--- config.mk ---
export PLATFORM = asap7
export DESIGN_NAME = user_btn_rx
export DESIGN_NICKNAME = d
export VERILOG_FILES = /design/src/rtl/user_btn_rx.sv
export SDC_FILE = /design/constraint.sdc
export NUM_CORES = 1
export LEC_CHECK = 0
export BUFFER_PORTS_ARGS = -buffer_cell BUFx2_ASAP7_75t_R
export CAP_MARGIN = 25
export CORE_MARGIN = 2
export CORE_UTILIZATION = 37
export CORNER = BC
export DETAILED_ROUTE_END_ITERATION = 6
export MAX_ROUTING_LAYER = M5
export PLACE_DENSITY = 0.51
export SYNTH_ARGS = -nofsm -noshare
export SYNTH_HDL_FRONTEND = slang
export SYNTH_SLANG_ARGS = --single-unit
export TNS_END_PERCENT = 50
--- constraint.sdc ---
# times in ps, capacitances in fF
create_clock -name OSC_50m -period 1670 [get_ports OSC_50m]
set_input_delay 501 -clock OSC_50m [delete_from_list [all_inputs] [get_ports OSC_50m]]
set_output_delay 501 -clock OSC_50m [all_outputs]
set_load 5 [all_outputs]
--- src/rtl/user_btn_rx.sv ---
// -----------------------------------------------------------------------------
// user_btn_rx
//   Push-button receiver. Active-low buttons are synchronised, debounced and
//   turned into press / release / long-press events, which are queued in a
//   small FIFO and delivered to fabric logic over a valid/ready interface.
//
// Ports
//   OSC_50m    in   system clock
//   FPGA_RSTn  in   async active-low reset (synchronised internally)
//   USER_BTNn  in   raw button pins, 0 = pressed, asynchronous
//   btn_state  out  debounced button state, 1 = pressed
//   evt_valid  out  FIFO head holds an event
//   evt_ready  in   consumer accepts the head event
//   evt_code   out  head event type: 00 press, 01 release, 10 long-press
//   evt_id     out  button index of the head event
//   evt_ovf    out  sticky: an event was lost because its pending bit was set
// -----------------------------------------------------------------------------
module user_btn_rx #(
  parameter int BTN_W  = 4,
  parameter int DB_W   = 15,
  parameter int LP_W   = 25,
  parameter int FIFO_D = 4
) (
  input  logic                       OSC_50m,
  input  logic                       FPGA_RSTn,
  input  logic [BTN_W-1:0]           USER_BTNn,
  output logic [BTN_W-1:0]           btn_state,
  output logic                       evt_valid,
  input  logic                       evt_ready,
  output logic [1:0]                 evt_code,
  output logic [$clog2(BTN_W)-1:0]   evt_id,
  output logic                       evt_ovf
);

  localparam int ID_W  = $clog2(BTN_W);
  localparam int EW    = ID_W + 2;
  localparam int PTR_W = $clog2(FIFO_D);
  localparam int CNT_W = PTR_W + 1;

  localparam logic [CNT_W-1:0] FIFO_FULL  = CNT_W'(FIFO_D);
  localparam logic [LP_W-1:0]  LP_PRE_MAX = {{(LP_W-1){1'b1}}, 1'b0};

  localparam logic [1:0] CODE_PRESS = 2'b00;
  localparam logic [1:0] CODE_REL   = 2'b01;
  localparam logic [1:0] CODE_LONG  = 2'b10;

  // ---------------------------------------------------------------------------
  // Reset synchroniser: asserts asynchronously, releases on the 2nd clock edge
  // ---------------------------------------------------------------------------
  logic [1:0] rst_sync_q;
  logic       rst_n;

  always_ff @(posedge OSC_50m or negedge FPGA_RSTn) begin
    if (!FPGA_RSTn) rst_sync_q <= 2'b00;
    else            rst_sync_q <= {rst_sync_q[0], 1'b1};
  end

  assign rst_n = rst_sync_q[1];

  // ---------------------------------------------------------------------------
  // Input synchroniser (resets to released) and polarity flip
  // ---------------------------------------------------------------------------
  logic [BTN_W-1:0] sync1_q, sync2_q;
  logic [BTN_W-1:0] s;

  always_ff @(posedge OSC_50m or negedge rst_n) begin
    if (!rst_n) begin
      sync1_q <= '1;
      sync2_q <= '1;
    end else begin
      sync1_q <= USER_BTNn;
      sync2_q <= sync1_q;
    end
  end

  assign s = ~sync2_q;

  // ---------------------------------------------------------------------------
  // Debounce, long-press timers and event detection
  // ---------------------------------------------------------------------------
  logic [BTN_W-1:0] stable_q, stable_d;
  logic [DB_W-1:0]  db_cnt_q [BTN_W];
  logic [DB_W-1:0]  db_cnt_d [BTN_W];
  logic [LP_W-1:0]  lp_cnt_q [BTN_W];
  logic [LP_W-1:0]  lp_cnt_d [BTN_W];
  logic [BTN_W-1:0] set_press, set_rel, set_long;

  always_comb begin
    stable_d  = stable_q;
    set_press = '0;
    set_rel   = '0;
    set_long  = '0;
    for (int i = 0; i < BTN_W; i++) begin
      db_cnt_d[i] = db_cnt_q[i];
      lp_cnt_d[i] = lp_cnt_q[i];

      if (s[i] == stable_q[i]) begin
        db_cnt_d[i] = '0;
      end else if (&db_cnt_q[i]) begin
        stable_d[i]  = s[i];
        db_cnt_d[i]  = '0;
        set_press[i] = s[i];
        set_rel[i]   = ~s[i];
      end else begin
        db_cnt_d[i] = db_cnt_q[i] + 1'b1;
      end

      // Saturating counter: the long event fires only on the step into all-ones
      if (!stable_q[i]) begin
        lp_cnt_d[i] = '0;
      end else if (!(&lp_cnt_q[i])) begin
        lp_cnt_d[i] = lp_cnt_q[i] + 1'b1;
        if (lp_cnt_q[i] == LP_PRE_MAX) set_long[i] = 1'b1;
      end
    end
  end

  always_ff @(posedge OSC_50m or negedge rst_n) begin
    if (!rst_n) begin
      stable_q <= '0;
      for (int i = 0; i < BTN_W; i++) begin
        db_cnt_q[i] <= '0;
        lp_cnt_q[i] <= '0;
      end
    end else begin
      stable_q <= stable_d;
      for (int i = 0; i < BTN_W; i++) begin
        db_cnt_q[i] <= db_cnt_d[i];
        lp_cnt_q[i] <= lp_cnt_d[i];
      end
    end
  end

  // ---------------------------------------------------------------------------
  // Arbiter: lowest button first; press, then long, then release
  // ---------------------------------------------------------------------------
  logic [BTN_W-1:0] pend_press_q, pend_press_d;
  logic [BTN_W-1:0] pend_rel_q,   pend_rel_d;
  logic [BTN_W-1:0] pend_long_q,  pend_long_d;
  logic [BTN_W-1:0] clr_press, clr_rel, clr_long;
  logic             ovf_q, ovf_d;
  logic             arb_found;
  logic [ID_W-1:0]  arb_id;
  logic [1:0]       arb_code;
  logic [CNT_W-1:0] count_q;

  always_comb begin
    arb_found = 1'b0;
    arb_id    = '0;
    arb_code  = CODE_PRESS;
    clr_press = '0;
    clr_rel   = '0;
    clr_long  = '0;
    if (count_q != FIFO_FULL) begin
      for (int i = 0; i < BTN_W; i++) begin
        if (!arb_found && (pend_press_q[i] || pend_long_q[i] || pend_rel_q[i])) begin
          arb_found = 1'b1;
          arb_id    = ID_W'(i);
          if (pend_press_q[i]) begin
            arb_code     = CODE_PRESS;
            clr_press[i] = 1'b1;
          end else if (pend_long_q[i]) begin
            arb_code     = CODE_LONG;
            clr_long[i]  = 1'b1;
          end else begin
            arb_code     = CODE_REL;
            clr_rel[i]   = 1'b1;
          end
        end
      end
    end
  end

  // A set on the same edge as a clear wins: it is a fresh event. Overflow is
  // flagged only when the existing event is not leaving this cycle, i.e. when
  // one is actually lost.
  always_comb begin
    pend_press_d = (pend_press_q & ~clr_press) | set_press;
    pend_rel_d   = (pend_rel_q   & ~clr_rel)   | set_rel;
    pend_long_d  = (pend_long_q  & ~clr_long)  | set_long;
    ovf_d        = ovf_q
                 | (|(set_press & pend_press_q & ~clr_press))
                 | (|(set_rel   & pend_rel_q   & ~clr_rel))
                 | (|(set_long  & pend_long_q  & ~clr_long));
  end

  always_ff @(posedge OSC_50m or negedge rst_n) begin
    if (!rst_n) begin
      pend_press_q <= '0;
      pend_rel_q   <= '0;
      pend_long_q  <= '0;
      ovf_q        <= 1'b0;
    end else begin
      pend_press_q <= pend_press_d;
      pend_rel_q   <= pend_rel_d;
      pend_long_q  <= pend_long_d;
      ovf_q        <= ovf_d;
    end
  end

  // ---------------------------------------------------------------------------
  // Event FIFO. Push is gated on the current count, so a full FIFO never
  // accepts a write even when it is being popped on the same edge.
  // ---------------------------------------------------------------------------
  logic [EW-1:0]    mem_q [FIFO_D];
  logic [PTR_W-1:0] wr_ptr_q, rd_ptr_q;
  logic [CNT_W-1:0] count_d;
  logic             push, pop;
  logic [EW-1:0]    head;

  assign push = arb_found;
  assign pop  = evt_valid && evt_ready;

  always_comb begin
    count_d = count_q;
    case ({push, pop})
      2'b10:   count_d = count_q + 1'b1;
      2'b01:   count_d = count_q - 1'b1;
      default: count_d = count_q;
    endcase
  end

  always_ff @(posedge OSC_50m or negedge rst_n) begin
    if (!rst_n) begin
      wr_ptr_q <= '0;
      rd_ptr_q <= '0;
      count_q  <= '0;
      for (int i = 0; i < FIFO_D; i++) mem_q[i] <= '0;
    end else begin
      count_q <= count_d;
      if (push) begin
        mem_q[wr_ptr_q] <= {arb_code, arb_id};
        wr_ptr_q        <= wr_ptr_q + 1'b1;
      end
      if (pop) rd_ptr_q <= rd_ptr_q + 1'b1;
    end
  end

  assign head      = mem_q[rd_ptr_q];
  assign evt_valid = (count_q != '0);
  assign evt_code  = head[EW-1 -: 2];
  assign evt_id    = head[ID_W-1:0];
  assign evt_ovf   = ovf_q;
  assign btn_state = stable_q;

endmodule

* After elaboration in Yosys (flattened, before gate mapping)
Index checks and enable logic that the tools add are counted.
** Word-level totals
- Register bits after elaboration :: 210
** Cells by class
- Order comparisons :: 3
- Mux-type cells :: 111
- Eq/ne operators :: 15
- Reduce and logical (&&, ||, !) cells :: 33
- $add $sub $neg :: 12
- Bitwise logic cells :: 29
** Operators with widths (number)
- 25-bit two-way mux :: 8
- 15-bit two-way mux :: 8
- 25-bit by 1-bit adder with 25-bit output, second input constant :: 4
- 25-bit equality test, second input constant :: 4
- 25-bit AND reduction :: 4
- 1-bit two-way mux :: 69
- 16-bit AND reduction :: 4
- 15-bit by 1-bit adder with 15-bit output, second input constant :: 4
- 15-bit AND reduction :: 4
- 4-bit AND :: 9
- 2-bit two-way mux :: 16
- 4-bit two-way mux :: 6
- 16-bit bitwise mux :: 1
- 4-bit NOT :: 4
- 4-bit OR :: 3
- 4-bit OR reduction :: 3
- 4-bit binary-select mux with 2-bit select :: 1
- 4-bit demux with 2-bit select :: 1
- 1-bit logical OR :: 8
- 2-bit != test, second input constant :: 4
- 1-bit NOT :: 8
- 3-bit greater-or-equal comparator, second input constant :: 2
- 2-bit NOT with 3-bit output :: 2
- 3-bit case mux with 2 select lines :: 1
- 13 further kinds :: 25

* Logic depth before layout (Yosys ltp)
Gate-level depths: netlist (run 1).
- Depth in word-level cells :: 22
- Gate-level depth with buffers :: 8

* Worst setup path before layout (run 1)
OpenSTA, ideal clock, no wires.
- Kind :: register to output
- Start point :: register rd_ptr_q[0]
- End point :: output port evt_code[0]
- Cell stages (with the launch flop) :: 5
- Data arrival time :: 132.7 ps
- Buffers on the path :: 1
- Setup slack :: 1036.3 ps
- Cells stage by stage :: DFFASRHQNx1 > BUFx2 > NAND2x1 > OA211x2 > AO21x1
** On the way
- Cells in the longest elaborated chain, start to end :: 4
** RTL lines
- start: declaration :: line 206 : logic [PTR_W-1:0] wr_ptr_q, rd_ptr_q;
- start signal: assignment :: line 235 : if (pop) rd_ptr_q <= rd_ptr_q + 1'b1;
- 2-bit NOT with 3-bit output (not written as such) :: line 239 : assign head = mem_q[rd_ptr_q];
- 4-bit binary-select mux with 2-bit select :: line 239
- 4-bit two-way mux (not written as such) (2 in a row) :: line 239
- end: declaration :: line 30 : output logic [1:0] evt_code,
No other way between the ends. The select of a mux whose other input is x is not followed.

* Worst setup path after layout (run 1)
- Start point :: register stable_q[2] (netlist: btn_state[2])
- End point :: output port btn_state[2]
** RTL lines
- start: declaration :: line 81 : logic [BTN_W-1:0] stable_q, stable_d;
- start signal: assignment :: line 126 : stable_q <= stable_d;
- end: declaration :: line 27 : output logic [BTN_W-1:0] btn_state,
No word-level cell between the ends.

==> qor.yml, run 1 <==
ioPinCount: 17
cp_top_family: "buffers and inverters"
initial_core_util_pct: 37.8
routedWlPerCell_um: 1.84
final_nets: 1194
status: "completed"
rows: 74
setup_viol: 0
yosys-top-cells-area: "DFFASRHQNx1 52%, AND3x1 6.5%, NAND2x1 5.9%"
slowest_delay_ps: 77
cts_sinks: 210
crit_arrival_ps: 263
p_leak_nw: 77.0
fin_setup_tns_ps: 0
ys_seq_elements: 210
syn_inst: 962
synth_area_per_cell_um2: 0.158
cts-root-buf: "BUFx4"
worst_ep_required_time_ps: 1169
synth-async-reset-ratio_pct: 100
drive_above_1_share_pct: 23.2
fin_cells: 1352
crit_slowest_cell: "DFFASRHQNx1"
final.setup.worst_slack_ps: 906
die_width_um: 24.3
dp.cells: 1306
synth_top_area_cell: "DFFASRHQNx1"
slew_headroom_pct: 19.6
die_area_um2: 590
yosysMostFrequentCell: "DFFASRHQNx1"
grt_pass1_wl_mm: 4.17
skew_ps: 5.77
hold_buffers: 0
layout_min_cycle_time_ps: 764
postCtsSetupBuffers: 0
synth_top_cell_area_share_pct: 52.2
routed_via_density: 6.90
synth_seq_area_share_pct: 52.2
max-vdd-ir-drop_mv: 0.786
place_area_um2: 165
fin_crit_sh_pct: 45.8
p_per_area_nw_per_um2: 1820
drtIter0Drc: 197
synthToLayoutAreaGrowth_pct: 12.5
tightest_slew_ps: 257
finalHoldViolCount: 0
grt_pass1_vias: 8653
drv_cap: 0
num_vias: 9333
path_class: "reg -> out"
clkLatencyLatePin_ps: 74
grt_max_degree: 126
core_area_um2: 404
hp-class: "reg -> reg"
synthFlopType: "DFFASRHQNx1"
worstPathMaxFanout: 21
portBuffers: 16
drc_errors: 0
cts_resized: 0
endpoint_kind: "primary output"
first_pass_iters: 3
synth_common_cells: "210 x DFFASRHQNx1, 113 x AND3x1, 102 x NAND2x1"
clk_pin_slew_worst_paths_ps: 11
cp-start-kind: "flip-flop"
finalInstanceArea_um2: 171
antenna_left: 0
netlist_area_um2: 152
finalMaxSlewViolations: 0
wl_mm: 2.49
yosys_warnings: 1
crit_buf_inv: 2
n_antenna_cell: 0
die-height_um: 24.3
synth.distinct_cells: 35
grt_usage_pct: 6.64
grt_remaining_overflow: 0
hpwl_mm: 1.63
htreeDepth: 1
pre_cts_ws_ps: 982
rsz0062_at_grt: "false"
worstPathCellList: "INVx1, BUFx2"
max_freq_mhz: 1310
total_power_mw: 0.313
numCtsBuffers: 27
cts_tree: "done"
clk_path_buf_depth: 3
place_congestion: 0.577
power breakdown:
part           internal (mW)  total (mW)  switching (mW)
logic                 0.0140      0.0336          0.0195
clock network         0.0919       0.161          0.0686
registers              0.112       0.119         0.00636
kinds of logic after synthesis:
family,synth area share [%]
simple gates,29.4
flops,52.2
compound gates,9.02
buf+inv,3.08
xor+xnor,6.21
other cells,0.0287
flip-flops by register name (all words and copies together) (netlist names), 2 cells and up:
name,flops
pend_long_q,4
sync1_q,4
wr_ptr_q,2
mem_q,16
count_q,3
btn_state,4
rst_sync_q,2
pend_press_q,4
lp_cnt_q,100
db_cnt_q,60
sync2_q,4
pend_rel_q,4
rd_ptr_q,2
final timing paths:
path | from | to | slack [ps] | cells after the start
min reg2reg | sync1_q[1]$_DFF_PN1_ | sync2_q[1]$_DFF_PN1_ | 31 | 1
min | sync1_q[1]$_DFF_PN1_ | sync2_q[1]$_DFF_PN1_ | 31 | 1
max | btn_state[2]$_DFFE_PN0P_ | btn_state[2] | 906 | 2
min in group asynchronous | rst_sync_q[1]$_DFF_PN0_ | lp_cnt_q[64]$_DFFE_PN0P_ | 49 | 1
max in group asynchronous | FPGA_RSTn | rst_sync_q[1]$_DFF_PN0_ | 1239 | 1
max reg2reg | db_cnt_q[1]$_DFF_PN0_ | evt_ovf$_DFF_PN0_ | 1381 | 6
area by class of cell:
type	instances	area, µm²
multi-input cells	665	68.1
fillers	1968	232
well taps	148	4.32
repair buffers	18	1.40
clock buffers	43	6.18
clock inverters	3	0.233
flip-flops and latches	210	79.6
tie cells	211	9.23
inverters	54	2.39
layout by cell type, fill, tap and decap left out, drive strengths merged, types with 37 or more instances in the layout:
master     instances
XOR2              37
AND2              53
INV               57
TIEHI            211
DFFASRHQN        210
OAI21             39
OR4               46
NAND2            102
OR3               70
BUF               61
OR2               44
AND3             113
per-stage QoR:
step,hold WS [ps],util (%)
finish,31.0,42.5
global route,31.2,42.5
CTS,32.0,42.5
detailed placement,32.1,40.9
global placement,31.8,40.9
floorplan,30.8,-
metal layers:
layer  track usage, %  wire [µm]  part of all wire (%)  vias up
M1                  -          -                     -     3580
M2               12.8       1100                    44     5460
M3               9.76       1190                    48      243
M4               1.25        130                   5.2       50
M5               1.14         72                   2.9        0
M6                  -          0                     0        0
M7                  -          0                     0        -
Power figures use the tool's default switching activity.
==> run 2: changes to the inputs <==
PLACE_DENSITY = 0.53   (was 0.51)
clock period = 674 ps   (was 1670 ps; I/O delays follow)
==> qor.yml, run 2 (synthesis results as in run 1) <==
fin_setup_tns_ps: 0
endpoint_kind: "primary output"
routed_via_density: 6.91
drc_errors: 0
p_leak_nw: 77.1
hold_end: "sync2_q[1]$_DFF_PN1_"
postCtsSetupBuffers: 0
hp-class: "reg -> reg"
cp_top_family: "buffers and inverters"
cts_resized: 0
ioPinCount: 17
regMostFlops: "lp_cnt_q"
reg2reg_to: "evt_ovf$_DFF_PN0_"
portBuffers: 16
setup_viol: 0
synthToLayoutAreaGrowth_pct: 12.5
worstHoldStart: "sync1_q[1]$_DFF_PN1_"
grt_pass1_vias: 8549
hold_depth: 1
grt_pass1_wl_mm: 4.10
crit_buf_inv: 2
initial_core_util_pct: 37.8
rows: 74
clkLatencyLatePin_ps: 73
skew_ps: 4.88
cts_tree: "done"
pre_cts_ws_ps: 286
hpwl_mm: 1.63
fin_crit_sh_pct: 68.8
first_pass_iters: 3
finalHoldViolCount: 0
worstPathMaxFanout: 21
antenna_left: 0
numCtsBuffers: 26
crit_slowest_cell: "DFFASRHQNx1"
clk_path_buf_depth: 3
worst_ep_required_time_ps: 472
finalMaxSlewViolations: 0
htreeDepth: 1
n_antenna_cell: 0
cts_sinks: 210
final_nets: 1194
startpoint: "btn_state[2]$_DFFE_PN0P_"
wl_mm: 2.47
p_per_area_nw_per_um2: 4450
slew_headroom_pct: 49.1
drtIter0Drc: 227
crit_arrival_ps: 261
rsz0062_at_grt: "false"
layout_min_cycle_time_ps: 463
final.setup.worst_slack_ps: 211
routedWlPerCell_um: 1.83
clk_pin_slew_worst_paths_ps: 12
max-vdd-ir-drop_mv: 2.06
drv_cap: 0
ff2ff_path_depth: 6
grt_usage_pct: 6.53
worstPathCellList: "INVx1, BUFx2"
grt_max_degree: 83
top_regs: "lp_cnt_q (100), db_cnt_q (60), mem_q (16)"
die_area_um2: 590
largest_reg_flops: 100
reg2reg_slack_ps: 386
r2r_start: "db_cnt_q[1]$_DFF_PN0_"
final_common_cell: "TIEHIx1"
die_width_um: 24.3
path_class: "reg -> out"
slowest_delay_ps: 76
fin_cells: 1349
finalInstanceArea_um2: 171
dp.cells: 1307
final_core_util_pct: 42.5
tightest_slew_ps: 163
status: "completed"
core_area_um2: 404
grt_remaining_overflow: 0
place_congestion: 0.570
max_freq_mhz: 2160
final_cell_mix: "211 x TIEHIx1, 210 x DFFASRHQNx1, 113 x AND3x1"
num_vias: 9324
cts-root-buf: "BUFx4"
hold_buffers: 0
cp-start-kind: "flip-flop"
drive_above_1_share_pct: 23.0
die-height_um: 24.3
place_area_um2: 165
run 2: changes by cell type in the layout (fill, tap and decap cells not counted), sizes merged:
cell,change
INV,-3
run 2: cell type report:
type,count,area (µm²)
fillers,2039,232
tie cells,211,9.23
inverters,54,2.39
repair buffers,19,1.72
clock buffers,42,6.11
well taps,148,4.32
multi-input cells,665,68.1
flip-flops and latches,210,79.6
run 2: metrics by stage:
step,total power [mW],hold slack (ps)
4_1_cts,0.773,32.2
3_3_place_gp,0.384,31.2
5_1_grt,0.793,33.3
3_5_place_dp,0.384,31.8
6_report,0.763,31.3
2_1_floorplan,0.371,30.8
run 2: how the worst max path moves through the flow:
| stage | end | cells past startpoint |
|---|---|---|
| CTS | btn_state[2] | 2 |
| detailed placement | btn_state[2] | 2 |
| global placement | btn_state[2] | 2 |
| floorplan | sync1_q[0]$_DFF_PN1_ | 1 |
| global route | btn_state[2] | 2 |
| finish | btn_state[2] | 2 |
run 2: report_power, final:
part	leakage [nW]	total [mW]	switching [mW]	internal [mW]
Combinational	50.8	0.0839	0.0484	0.0354
Clock	5.08	0.386	0.162	0.223
Sequential	21.2	0.294	0.0156	0.278
run 2: routing by layer:
| layer | vias to the layer above | routed length [µm] | GRT usage, % |
|---|---|---|---|
| M4 | 50 | 125 | 1.25 |
| M3 | 248 | 1190 | 9.88 |
| M7 | - | 0 | - |
| M6 | 0 | 0 | - |
| M5 | 0 | 65 | 1.04 |
| M2 | 5449 | 1080 | 12.3 |
| M1 | 3577 | - | - |
==> run 3: changes to the inputs <==
PLACE_DENSITY = 0.51   (was 0.53)
clock period = 445 ps   (was 674 ps; I/O delays follow)
==> qor.yml, run 3 (synthesis results as in run 1) <==
status: "completed"
n_antenna_cell: 0
clkLatencyLatePin_ps: 74
hpwl_mm: 1.65
wl_m3_mm: 1.19
ioPinCount: 17
n_fill_cell: 2049
swShare_pct: 28.7
regMostFlops: "lp_cnt_q"
drtIter0Drc: 280
slew_headroom_pct: 50.7
final_cell_mix: "211 x TIEHIx1, 210 x DFFASRHQNx1, 113 x AND3x1"
core_area_um2: 404
num_vias: 9300
hold_ws_ps: 29.5
cts_resized: 0
path_class: "reg -> out"
synthToLayoutAreaGrowth_pct: 13.2
cts_sinks: 210
finalHoldViolCount: 0
cp-start-kind: "flip-flop"
clk_path_buf_depth: 3
top_regs: "lp_cnt_q (100), db_cnt_q (60), mem_q (16)"
cts-root-buf: "BUFx4"
drv_cap: 0
p_sw_mw: 0.351
worstPathMaxFanout: 21
die-height_um: 24.3
seqPwrFrac_pct: 36.4
endpoint_kind: "primary output"
clkPwrFrac_pct: 53.2
place_congestion: 0.565
cts_tree: "done"
grt_use_m2_pct: 12.6
drive_above_1_share_pct: 23.6
routedWlPerCell_um: 1.82
layout_min_cycle_time_ps: 396
multi_input_area_um2: 68.1
fin_setup_tns_ps: 0
grt_pass1_vias: 8546
setup_viol: 0
grt_use_m3_pct: 9.81
top_usage_layer: "M2"
portBuffers: 16
seq_area_um2: 79.6
final_common_cell: "TIEHIx1"
hold_buffers: 0
grt_usage_pct: 6.58
clk_pin_slew_worst_paths_ps: 12
routed_via_density: 6.85
max-vdd-ir-drop_mv: 3.74
p_leak_nw: 78.2
rows: 74
final_nets: 1200
tightest_slew_ps: 158
postCtsSetupBuffers: 0
initial_core_util_pct: 37.8
p_per_area_nw_per_um2: 7080
wl_m2_mm: 1.10
max_freq_mhz: 2520
worst_ep_required_time_ps: 312
htreeDepth: 1
route.m4.wl_um: 125
finalMaxSlewViolations: 0
grt_remaining_overflow: 0
antenna_left: 0
fin_crit_sh_pct: 89.1
grt_pass1_wl_mm: 4.12
grt_util_m4_pct: 1.24
hp-class: "reg -> reg"
die_area_um2: 590
grt_max_degree: 76
skew_ps: 5.38
power.internal_mw: 0.872
drc_errors: 0
rsz0062_at_grt: "false"
p_comb_share_pct: 10.4
first_pass_iters: 4
numCtsBuffers: 26
crit_arrival_ps: 263
largest_reg_flops: 100
die_width_um: 24.3
wl_mm: 2.48
-- run 3: cell types whose count changed in the layout (fill, tap and decap cells not counted), sizes merged --
cell	before	now
BUF	61	70
-- run 3: stage by stage --
step,power (mW),util [%],setup WS (ps),area (µm²),std cells
after floorplan,0.561,-,124,162,1172
after global placement,0.582,41.0,124,166,1313
after detailed placement,0.582,41.0,124,166,1313
after CTS,1.24,42.8,43.5,173,1358
after global routing,1.27,42.8,32.1,173,1358
final,1.22,42.8,48.6,173,1358
-- run 3: critical path, cell delays in order (launching register included) --
cell and delay [ps]:
DFFASRHQNx1 78, INVx1 72, BUFx2 34
-- run 3: final timing paths --
| kind | from | end | slack, ps | depth (start not counted) |
|---|---|---|---|---|
| setup / recovery | btn_state[2]$_DFFE_PN0P_ | btn_state[2] | 49 | 2 |
| hold reg to reg | sync1_q[1]$_DFF_PN1_ | sync2_q[1]$_DFF_PN1_ | 30 | 1 |
| setup reg to reg | db_cnt_q[45]$_DFF_PN0_ | evt_ovf$_DFF_PN0_ | 163 | 6 |
| hold / removal | sync1_q[1]$_DFF_PN1_ | sync2_q[1]$_DFF_PN1_ | 30 | 1 |
| min in group asynchronous | FPGA_RSTn | rst_sync_q[0]$_DFF_PN0_ | 52 | 1 |
| max in group asynchronous | rst_sync_q[1]$_DFF_PN0_ | db_cnt_q[56]$_DFF_PN0_ | 278 | 2 |
-- run 3: final cells by class --
class                   count  share of cell area [%]
flip-flops and latches    210                    46.1
multi-input cells         665                    39.5
tie cells                 211                    5.35
clock buffers              45                    4.06
well taps                 148                    2.50
inverters                  54                    1.39
repair buffers             25                    1.13
-- run 3: power groups by stage --
| stage | combinational (mW) | clock [mW] | sequential, mW |
|---|---|---|---|
| 6_report | 0.127 | 0.650 | 0.445 |
| 5_1_grt | 0.135 | 0.690 | 0.446 |
| 4_1_cts | 0.128 | 0.666 | 0.445 |
| 3_5_place_dp | 0.128 | 0 | 0.455 |
| 3_3_place_gp | 0.128 | 0 | 0.454 |
| 2_1_floorplan | 0.114 | 0 | 0.447 |
-- run 3: per-layer routing --
layer	share of wire, %	vias up
M7	0	-
M6	0	0
M5	2.5	0
M4	5.0	48
M3	48	223
M2	44	5437
M1	-	3592
